<file path="src/rtl/alu_exec_if.sv">
// alu_exec_if: request/response handshake bundle for alu_exec_unit.
//   req_valid/req_ready : request handshake (operands + opcode)
//   req_a, req_b        : 8-bit operands
//   req_sel             : 4-bit opcode
//   rsp_valid/rsp_ready : response handshake (FIFO head)
//   rsp_out, rsp_carry  : 8-bit result and carry/flag bit
// Modports: slave = the execution unit, master = the requester/consumer.
interface alu_exec_if;
  logic       req_valid;
  logic       req_ready;
  logic [7:0] req_a;
  logic [7:0] req_b;
  logic [3:0] req_sel;
  logic       rsp_valid;
  logic       rsp_ready;
  logic [7:0] rsp_out;
  logic       rsp_carry;

  modport slave (
    input  req_valid, req_a, req_b, req_sel, rsp_ready,
    output req_ready, rsp_valid, rsp_out, rsp_carry
  );

  modport master (
    output req_valid, req_a, req_b, req_sel, rsp_ready,
    input  req_ready, rsp_valid, rsp_out, rsp_carry
  );
endinterface

</file>
<file path="src/rtl/alu_exec_unit.sv">
// alu_exec_unit: 8-bit ALU with a 2-entry in-order result FIFO.
// Ports:
//   clk  : clock, all state updates on the rising edge
//   rst  : synchronous active-high reset
//   bus  : alu_exec_if.slave request/response handshake
//   busy : high while the divider FSM is not idle
// Optional feature: define ALU_EXEC_ITER_DIV_EN to get an iterative
// 8-cycle restoring divider for opcode 3 (IDLE/DIV/DONE FSM). Without
// it, opcode 3 is a single-cycle op returning 0/0 and busy is tied low.
module alu_exec_unit #(
  parameter int unsigned FIFO_DEPTH = 2
) (
  input  logic        clk,
  input  logic        rst,
  alu_exec_if.slave   bus,
  output logic        busy
);

  localparam logic [1:0] FULL = 2'(FIFO_DEPTH);

  // FIFO entries hold {carry, out}; slot0 is the head.
  logic [1:0]  count;
  logic [8:0]  slot0;
  logic [8:0]  slot1;
  logic        accept;
  logic        pop;
  logic        push;
  logic [8:0]  push_data;

  logic [8:0]  sum9;
  logic [15:0] prod;
  logic [8:0]  alu_res;

  always_comb begin
    sum9    = {1'b0, bus.req_a} + {1'b0, bus.req_b};
    prod    = 16'(bus.req_a) * 16'(bus.req_b);
    alu_res = '0;
    case (bus.req_sel)
      4'd0:  alu_res = sum9;
      4'd1:  alu_res = {(bus.req_a < bus.req_b), bus.req_a - bus.req_b};
      4'd2:  alu_res = {(|prod[15:8]), prod[7:0]};
      4'd4:  alu_res = {bus.req_a[7], bus.req_a[6:0], 1'b0};
      4'd5:  alu_res = {bus.req_a[0], 1'b0, bus.req_a[7:1]};
      4'd6:  alu_res = {1'b0, bus.req_a[6:0], bus.req_a[7]};
      4'd7:  alu_res = {1'b0, bus.req_a[0], bus.req_a[7:1]};
      4'd8:  alu_res = {1'b0, bus.req_a & bus.req_b};
      4'd9:  alu_res = {1'b0, bus.req_a | bus.req_b};
      4'd10: alu_res = {1'b0, bus.req_a ^ bus.req_b};
      4'd11: alu_res = {1'b0, ~(bus.req_a | bus.req_b)};
      4'd12: alu_res = {1'b0, ~(bus.req_a & bus.req_b)};
      4'd13: alu_res = {1'b0, ~(bus.req_a ^ bus.req_b)};
      4'd14: alu_res = {8'd0, (bus.req_a > bus.req_b)};
      4'd15: alu_res = {8'd0, (bus.req_a == bus.req_b)};
      default: alu_res = '0;
    endcase
  end

  assign pop           = (count != 2'd0) && bus.rsp_ready;
  assign bus.rsp_valid = (count != 2'd0);
  assign bus.rsp_out   = slot0[7:0];
  assign bus.rsp_carry = slot0[8];

`ifdef ALU_EXEC_ITER_DIV_EN
  typedef enum logic [1:0] {IDLE, DIV, DONE} state_t;

  state_t     state;
  logic [7:0] div_q;    // dividend shifting out MSB-first, quotient shifting in
  logic [7:0] div_b;
  logic [7:0] div_r;
  logic       div_z;    // divide-by-zero flag forces carry
  logic [2:0] div_cnt;
  logic [8:0] rem_shift;
  logic [7:0] diff;
  logic       ge;
  logic       done_push;

  assign rem_shift = {div_r, div_q[7]};
  assign ge        = rem_shift >= {1'b0, div_b};
  // When ge holds the true difference is below div_b, so 8 bits suffice.
  assign diff      = rem_shift[7:0] - div_b;

  assign bus.req_ready = !rst && (state == IDLE) && (count < FULL);
  assign accept        = bus.req_valid && bus.req_ready;
  assign done_push     = (state == DONE) && ((count < FULL) || pop);
  assign push          = (accept && (bus.req_sel != 4'd3)) || done_push;
  assign push_data     = (state == DONE) ? {div_z | (div_r != '0), div_q} : alu_res;

  always_ff @(posedge clk) begin
    if (rst) begin
      state   <= IDLE;
      busy    <= 1'b0;
      div_q   <= '0;
      div_b   <= '0;
      div_r   <= '0;
      div_z   <= 1'b0;
      div_cnt <= '0;
    end else begin
      case (state)
        IDLE: begin
          if (accept && (bus.req_sel == 4'd3)) begin
            busy <= 1'b1;
            if (bus.req_b == 8'd0) begin
              div_q <= '1;
              div_r <= '0;
              div_z <= 1'b1;
              state <= DONE;
            end else begin
              div_q   <= bus.req_a;
              div_b   <= bus.req_b;
              div_r   <= '0;
              div_z   <= 1'b0;
              div_cnt <= '0;
              state   <= DIV;
            end
          end
        end
        DIV: begin
          div_r   <= ge ? diff : rem_shift[7:0];
          div_q   <= {div_q[6:0], ge};
          div_cnt <= div_cnt + 3'd1;
          if (div_cnt == 3'd7) state <= DONE;
        end
        DONE: begin
          if (done_push) begin
            state <= IDLE;
            busy  <= 1'b0;
          end
        end
        default: begin
          state <= IDLE;
          busy  <= 1'b0;
        end
      endcase
    end
  end
`else
  assign bus.req_ready = !rst && (count < FULL);
  assign accept        = bus.req_valid && bus.req_ready;
  assign push          = accept;
  assign push_data     = alu_res;
  assign busy          = 1'b0;
`endif

  // Shift-register FIFO: a pop moves slot1 into the head; a push lands in
  // the first free slot after the pop is accounted for.
  always_ff @(posedge clk) begin
    if (rst) begin
      count <= '0;
      slot0 <= '0;
      slot1 <= '0;
    end else begin
      case ({push, pop})
        2'b10: begin
          if (count == 2'd0) slot0 <= push_data;
          else               slot1 <= push_data;
          count <= count + 2'd1;
        end
        2'b01: begin
          slot0 <= slot1;
          slot1 <= '0;
          count <= count - 2'd1;
        end
        2'b11: begin
          if (count == 2'd1) begin
            slot0 <= push_data;
          end else begin
            slot0 <= slot1;
            slot1 <= push_data;
          end
        end
        default: ;
      endcase
    end
  end

endmodule

</file>
<file path="src/flat_wrapper.sv">
// flat-port wrapper written by rule: the top's interface ports become plain ports
module alu_exec_unit_flat 
#(
  parameter int unsigned FIFO_DEPTH = 2
)
  (clk, rst, busy, bus_req_valid, bus_req_a, bus_req_b, bus_req_sel, bus_rsp_ready, bus_req_ready, bus_rsp_valid, bus_rsp_out, bus_rsp_carry);
  alu_exec_if bus_i ();
  input  logic clk;
  input  logic rst;
  output logic busy;
  input wire logic [$bits(bus_i.req_valid)-1:0] bus_req_valid;
  input wire logic [$bits(bus_i.req_a)-1:0] bus_req_a;
  input wire logic [$bits(bus_i.req_b)-1:0] bus_req_b;
  input wire logic [$bits(bus_i.req_sel)-1:0] bus_req_sel;
  input wire logic [$bits(bus_i.rsp_ready)-1:0] bus_rsp_ready;
  output wire logic [$bits(bus_i.req_ready)-1:0] bus_req_ready;
  output wire logic [$bits(bus_i.rsp_valid)-1:0] bus_rsp_valid;
  output wire logic [$bits(bus_i.rsp_out)-1:0] bus_rsp_out;
  output wire logic [$bits(bus_i.rsp_carry)-1:0] bus_rsp_carry;
  assign bus_i.req_valid = bus_req_valid;
  assign bus_i.req_a = bus_req_a;
  assign bus_i.req_b = bus_req_b;
  assign bus_i.req_sel = bus_req_sel;
  assign bus_i.rsp_ready = bus_rsp_ready;
  assign bus_req_ready = bus_i.req_ready;
  assign bus_rsp_valid = bus_i.rsp_valid;
  assign bus_rsp_out = bus_i.rsp_out;
  assign bus_rsp_carry = bus_i.rsp_carry;
  alu_exec_unit #(.FIFO_DEPTH(FIFO_DEPTH)) u_core (.clk(clk), .rst(rst), .bus(bus_i), .busy(busy));
endmodule
</file>
<file path="config.mk">
export PLATFORM = ihp-sg13g2
export DESIGN_NAME = alu_exec_unit_flat
export DESIGN_NICKNAME = d
export VERILOG_FILES = /design/src/rtl/alu_exec_if.sv /design/src/rtl/alu_exec_unit.sv /design/src/flat_wrapper.sv
export SDC_FILE = /design/constraint.sdc
export NUM_CORES = 1
export LEC_CHECK = 0
export ABC_CLOCK_PERIOD_IN_PS = 5950
export BUFFER_PORTS_ARGS = -buffer_cell sg13g2_buf_4
export CAP_MARGIN = 25
export CORE_UTILIZATION = 30
export DETAILED_ROUTE_END_ITERATION = 8
export GPL_TIMING_DRIVEN = 0
export SYNTH_ARGS = -nofsm -noshare
export SYNTH_HDL_FRONTEND = slang
export SYNTH_SLANG_ARGS = --single-unit
</file>
<file path="constraint.sdc">
create_clock -name clk -period 5.95 [get_ports clk]
set_input_delay 1.19 -clock clk [delete_from_list [all_inputs] [get_ports clk]]
set_output_delay 1.19 -clock clk [all_outputs]
set_load 0.005 [all_outputs]
</file>
; ---- After elaboration in Yosys (flattened, before gate mapping)
; Index checks and enable logic that the tools add are counted.
[totals]
output_inout_bits = 12
regBits = 20
in_bits = 24
[classes]
n_eq_ne = 22
mul = 1
magnitude_cmp = 3
add_sub_neg = 4
n_bitwise = 6
n_reduce_logical = 12
mux = 8
[op_table]
columns = op, count
row1 = $pmux W9 S15, 1
row2 = $pmux W9 S3, 2
row3 = $mux W9, 4
row4 = $eq A4 B4 Y1 const B, 8
row5 = $not A8 Y8, 3
row6 = $eq A4 B3 Y1 const B, 4
row7 = $mul A8 B8 Y16, 1
row8 = $add A8 B8 Y9, 1
row9 = $and A8 B8 Y8, 1
row10 = $eq A8 B8 Y1, 1
row11 = $gt A8 B8 Y1, 1
row12 = $lt A8 B8 Y1, 1
row13 = $or A8 B8 Y8, 1
row14 = $reduce_or A8 Y1, 1
row15 = $sub A8 B8 Y8, 1
row16 = $xor A8 B8 Y8, 1
row17 = $eq A2 B1 Y1 const B, 2
row18 = $eq A2 B2 Y1 const B, 2
row19 = $eq A4 B1 Y1 const B, 1
row20 = $eq A4 B2 Y1 const B, 1
row21 = $logic_not A4 Y1, 1
row22 = $ne A2 B2 Y1 const B, 2
row23 = $pmux W2 S2, 1
row24 = $reduce_bool A2 Y1, 2
row25 = 10 further kinds, 12

; ---- Logic depth before layout (Yosys ltp)
[logic_depth]
word_depth = 6
ltp_mapped = 15
depth_no_buf = 12

; ---- Worst setup path after synthesis
; Ideal clock, no wire load.
[synth_path]
path_kind = input -> register
from = input bus_req_b[6]
to = register u_core.slot1[7]
path_slack_ns = 2.986
path_buffers = 1
required_time_ns = 5.822
arrival_time_ns = 2.836
stages = 13
cell_sequence = buf_16 > and2_2 > or3_1 > a221oi_1 > xnor2_1 > xnor2_1 > a221oi_1 > nor4_2 > xnor2_1 > xnor2_1 > a221oi_1 > or2_1 > o21ai_1
[synth_via]
elab_chain_len = 4
elab_cells_between_ends = 7
cone_classes = 2 x add/sub / 1 x mul / 4 x mux
[synth_rtl]
columns = item, line_no
row1 = "start, declared", flat_wrapper.sv:13  ; input wire logic [$bits(bus_i.req_b)-1:0] bus_req_b;
row2 = "$mul A8 B8 Y16, or another cell as far along", alu_exec_unit.sv:36  ; prod = 16'(bus.req_a) * 16'(bus.req_b);
row3 = $pmux W9 S15 (*), alu_exec_unit.sv:38  ; case (bus.req_sel)
row4 = $mux W9 (on tied branches), "alu_exec_unit.sv:164, alu_exec_unit.sv:154"
row5 = $pmux W9 S3 (*), alu_exec_unit.sv:152  ; case ({push, pop})
row6 = "end signal, assigned", alu_exec_unit.sv:155  ; else slot1 <= push_data;
row7 = "end signal, assigned", alu_exec_unit.sv:168  ; slot1 <= push_data;
row8 = "end, declared", alu_exec_unit.sv:24  ; logic [8:0] slot1;
; Mark *: on every way between the ends. The rest lies on a longest branch, timed or not. The select of a mux whose other input is x is not followed.
; A chain may end at the register's enable or synchronous reset.

; ---- Worst setup path in the final report
[layout_path]
from = input bus_req_a[0]
to = register u_core.slot1[8]
[layout_via]
elab_chain_len = 5
elab_cells_between_ends = 8
cone_classes = 1 x add/sub / 1 x mul / 1 x order compare / 4 x mux / 1 x reduce/logical
[layout_rtl]
columns = item, line_no
row1 = "start, declared", flat_wrapper.sv:12  ; input wire logic [$bits(bus_i.req_a)-1:0] bus_req_a;
row2 = $mul A8 B8 Y16, alu_exec_unit.sv:36
row3 = $reduce_or A8 Y1, alu_exec_unit.sv:41  ; 4'd2: alu_res = {(|prod[15:8]), prod[7:0]};
row4 = $pmux W9 S15 (*), alu_exec_unit.sv:38
row5 = $mux W9 (on tied branches), "alu_exec_unit.sv:164, alu_exec_unit.sv:154"
row6 = $pmux W9 S3 (*), alu_exec_unit.sv:152
; Marked as above.

==> results.json <==
{
  "synth.area.top_cells": "dfrbpq_1, nand2_1, a21oi_1",
  "fin_area_sq_um": 8932,
  "firstDrtPassIters": 5,
  "path_clk_slew_ps": 30,
  "cts_hold_buf": 0,
  "fin_crit_ps": 3515,
  "die_w_microns": 198.4,
  "routed_wl_microns": 21680,
  "fin_crit_sh": 0.5908,
  "drv_fanout": 0,
  "hold_viol_final": 0,
  "fin_util": 0.3458,
  "cts_buffer_depth": 2,
  "die_h_microns": 198.4,
  "area_growth_pct": 11.53,
  "ys_seq_area_frac": 0.1224,
  "synth_top_cell_by_area": "dfrbpq_1",
  "dpl.hpwl_microns": 18210,
  "cp_top_family": "compound AO/OA/AOI/OAI gates",
  "slowest_delay_ps": 350,
  "clock_sinks": 20,
  "final_max_slew_viol_count": 0,
  "vias": 5663,
  "fin_cells": 841,
  "gr-total-overflow": 0,
  "dieArea_sq_um": 39360,
  "netlist_area_sq_um": 8009,
  "synth_top_area_frac": 0.1224,
  "antenna_left": 0,
  "clock_latency_ps": 140,
  "cp-startpoint": "bus_req_a[0]",
  "ys_seq_elements": 20,
  "ctsResizeCount": 0,
  "peakVddDrop_mv": 1.026,
  "p_per_area_nw_per_um2": 66.64,
  "viasPerCell": 6.734,
  "hold_path.startpoint": "u_core.slot1[7]$_SDFFE_PP0P_",
  "critPathLaunchType": "input pin",
  "drc_errors": 0,
  "ios": 36,
  "place_inst": 836,
  "r2r_start": "u_core.count[1]$_SDFFE_PP0P_",
  "seq_area_sq_um": 979.8,
  "synth.distinct_cells": 33,
  "slowest_stage": "nor4_1",
  "grt_pass1_wl_microns": 33790,
  "status": "complete, no violations",
  "hold_class": "flop to flop",
  "grt_pass1_vias": 5306,
  "netlist_instances": 745,
  "yosys_most_used_dff": "dfrbpq_1",
  "core-area_sq_um": 25830,
  "final_cell_mix": "nand2_1, buf_1, o21ai_1, a21oi_1, nor2_1",
  "rsz0062_at_grt": "no",
  "cp_cell_sequence": "buf_4 -> buf_4 -> buf_1 -> buf_2 -> buf_1 -> a22oi_1 -> or3_1 -> nand3_1 -> a221oi_1 -> o21ai_1 -> a21oi_1 -> a21oi_1 -> nor4_1 -> and4_1 -> a21o_1 -> o21ai_1",
  "cts-root-buf": "buf_8",
  "start_util": 0.3100,
  "placed_cell_area_sq_um": 8814,
  "cts_tree": "done",
  "worstPathMaxFanout": 8,
  "grt_max_degree": 9,
  "layout.nets": 867,
  "grt_use_total": 0.07253,
  "antenna_found_initial": 0,
  "crit_buf_inv": 5,
  "num_rows": 42,
  "final_common_cell": "nand2_1",
  "drive_gt1_frac": 0.05232,
  "gp_congestion": 0.5200,
  "timing.critical_path.arrival_ps": 3530,
  "max_clock_freq_ghz": 0.2845,
  "max_slew_margin": 0.8225,
  "cts_made_buffers": 5,
  "taps": 0,
  "port_buffers": 20,
  "end_kind": "flop",
  "max_cap_violations": 0,
  "cts_max_level": 2,
  "postSynthAreaPerCell_sq_um": 10.75,
  "fillerInstances": 1805,
  "post_cts.repair.setup_buffers": 0,
  "p_leak_nw": 1078,
  "drt-initial-drc-count": 472,
  "wl_per_cell_microns": 25.78,
  "multi_input_area_sq_um": 6274,
  "setup_tns_ps": 0,
  "crit_type": "input pin to flop",
  "worstPathRequired_ps": 5970,
  "rrSetupSlack_ps": 4650,
  "setup_violations": 0,
  "fin_skew_ps": 2.297,
  "yosys_warnings": 1,
  "n_antenna_cell": 0,
  "tightest_slew_ps": 445.0
}
## cell families (layout without fill, tap and decap cells)
group / count (synthesis) / count (layout) / share of synthesized area
AND/OR/NAND/NOR: 339 / 339 / 0.3594
buffers and inverters: 85 / 162 / 0.09244
XOR/XNOR: 76 / 76 / 0.1378
flip-flops: 20 / 20 / 0.1224
multiplexers: 7 / 7 / 0.01586
other: 2 / 21 / 0.001813
AO/OA/AOI/OAI: 216 / 216 / 0.2704
## worst min-delay path, delay by kind of cell, from the launching register on
kind	cells	cell delay (ps)
flip-flops	1	170
AND/OR/NAND/NOR	1	40
AO/OA/AOI/OAI	1	40
## through the flow
step	power, W	hold WS [ps]	worst slack (ps)
final	0.0005952	291.7	2435
after global routing	0.0006347	311.8	2200
after CTS	0.0005939	293.9	2438
after detailed placement	0.0004964	285.8	2301
after global placement	0.0004825	283.9	2494
after floorplan	0.0004157	267.4	2986
## path summary, 6_finish.rpt
| kind | end | depth (start not counted) |
|---|---|---|
| worst max-delay path | u_core.slot1[8]$_SDFFE_PP0P_ | 16 |
| worst min register to register | u_core.slot1[7]$_SDFFE_PP0P_ | 2 |
| worst min-delay path | u_core.slot1[7]$_SDFFE_PP0P_ | 2 |
| worst max register to register | u_core.slot0[5]$_SDFFE_PP0P_ | 8 |
## power breakdown
part	total [W]	internal, W	switching [W]
clock	0.0000959	0.0000618	0.0000332
sequential	0.000200	0.000196	0.00000395
combinational	0.000299	0.000121	0.000178
## layout make-up
cell class,instances,share of cell area
clock buffer,5,0.01320
buffer,65,0.07069
sequential,20,0.1097
timing repair buffer,72,0.07475
inverter,20,0.01219
multi-input combinational,638,0.7024
tie,21,0.01706
## state kept, by name, summed over array words and instances (netlist names)
| register | count |
|---|---|
| u_core.count | 2 |
| u_core.slot0 | 9 |
| u_core.slot1 | 9 |
## cells in the mapped netlist, types with 5 or more instances
| master | instances |
|---|---|
| a21o_1 | 14 |
| a21oi_1 | 78 |
| a221oi_1 | 20 |
| a22oi_1 | 26 |
| and2_1 | 17 |
| and4_1 | 5 |
| buf_1 | 49 |
| buf_2 | 6 |
| buf_8 | 5 |
| dfrbpq_1 | 20 |
| inv_1 | 20 |
| mux2_1 | 7 |
| nand2_1 | 116 |
| nand2b_1 | 16 |
| nand3_1 | 38 |
| nand3b_1 | 6 |
| nand4_1 | 9 |
| nor2_1 | 61 |
| nor2b_1 | 22 |
| nor3_1 | 16 |
| nor4_1 | 7 |
| o21ai_1 | 78 |
| or2_1 | 18 |
| xnor2_1 | 47 |
| xor2_1 | 29 |
## routing by layer
metal / share of wire / track usage / vias up / wire [microns]
Metal5: 0.00037 / 0 / - / 8
Metal4: 0.095 / 0.003712 / 4 / 2059
Metal1: - / - / 2771 / -
Metal3: 0.45 / 0.1132 / 297 / 9685
Metal2: 0.46 / 0.1806 / 2591 / 9928
No activity file was read; power rests on OpenSTA's default activity.
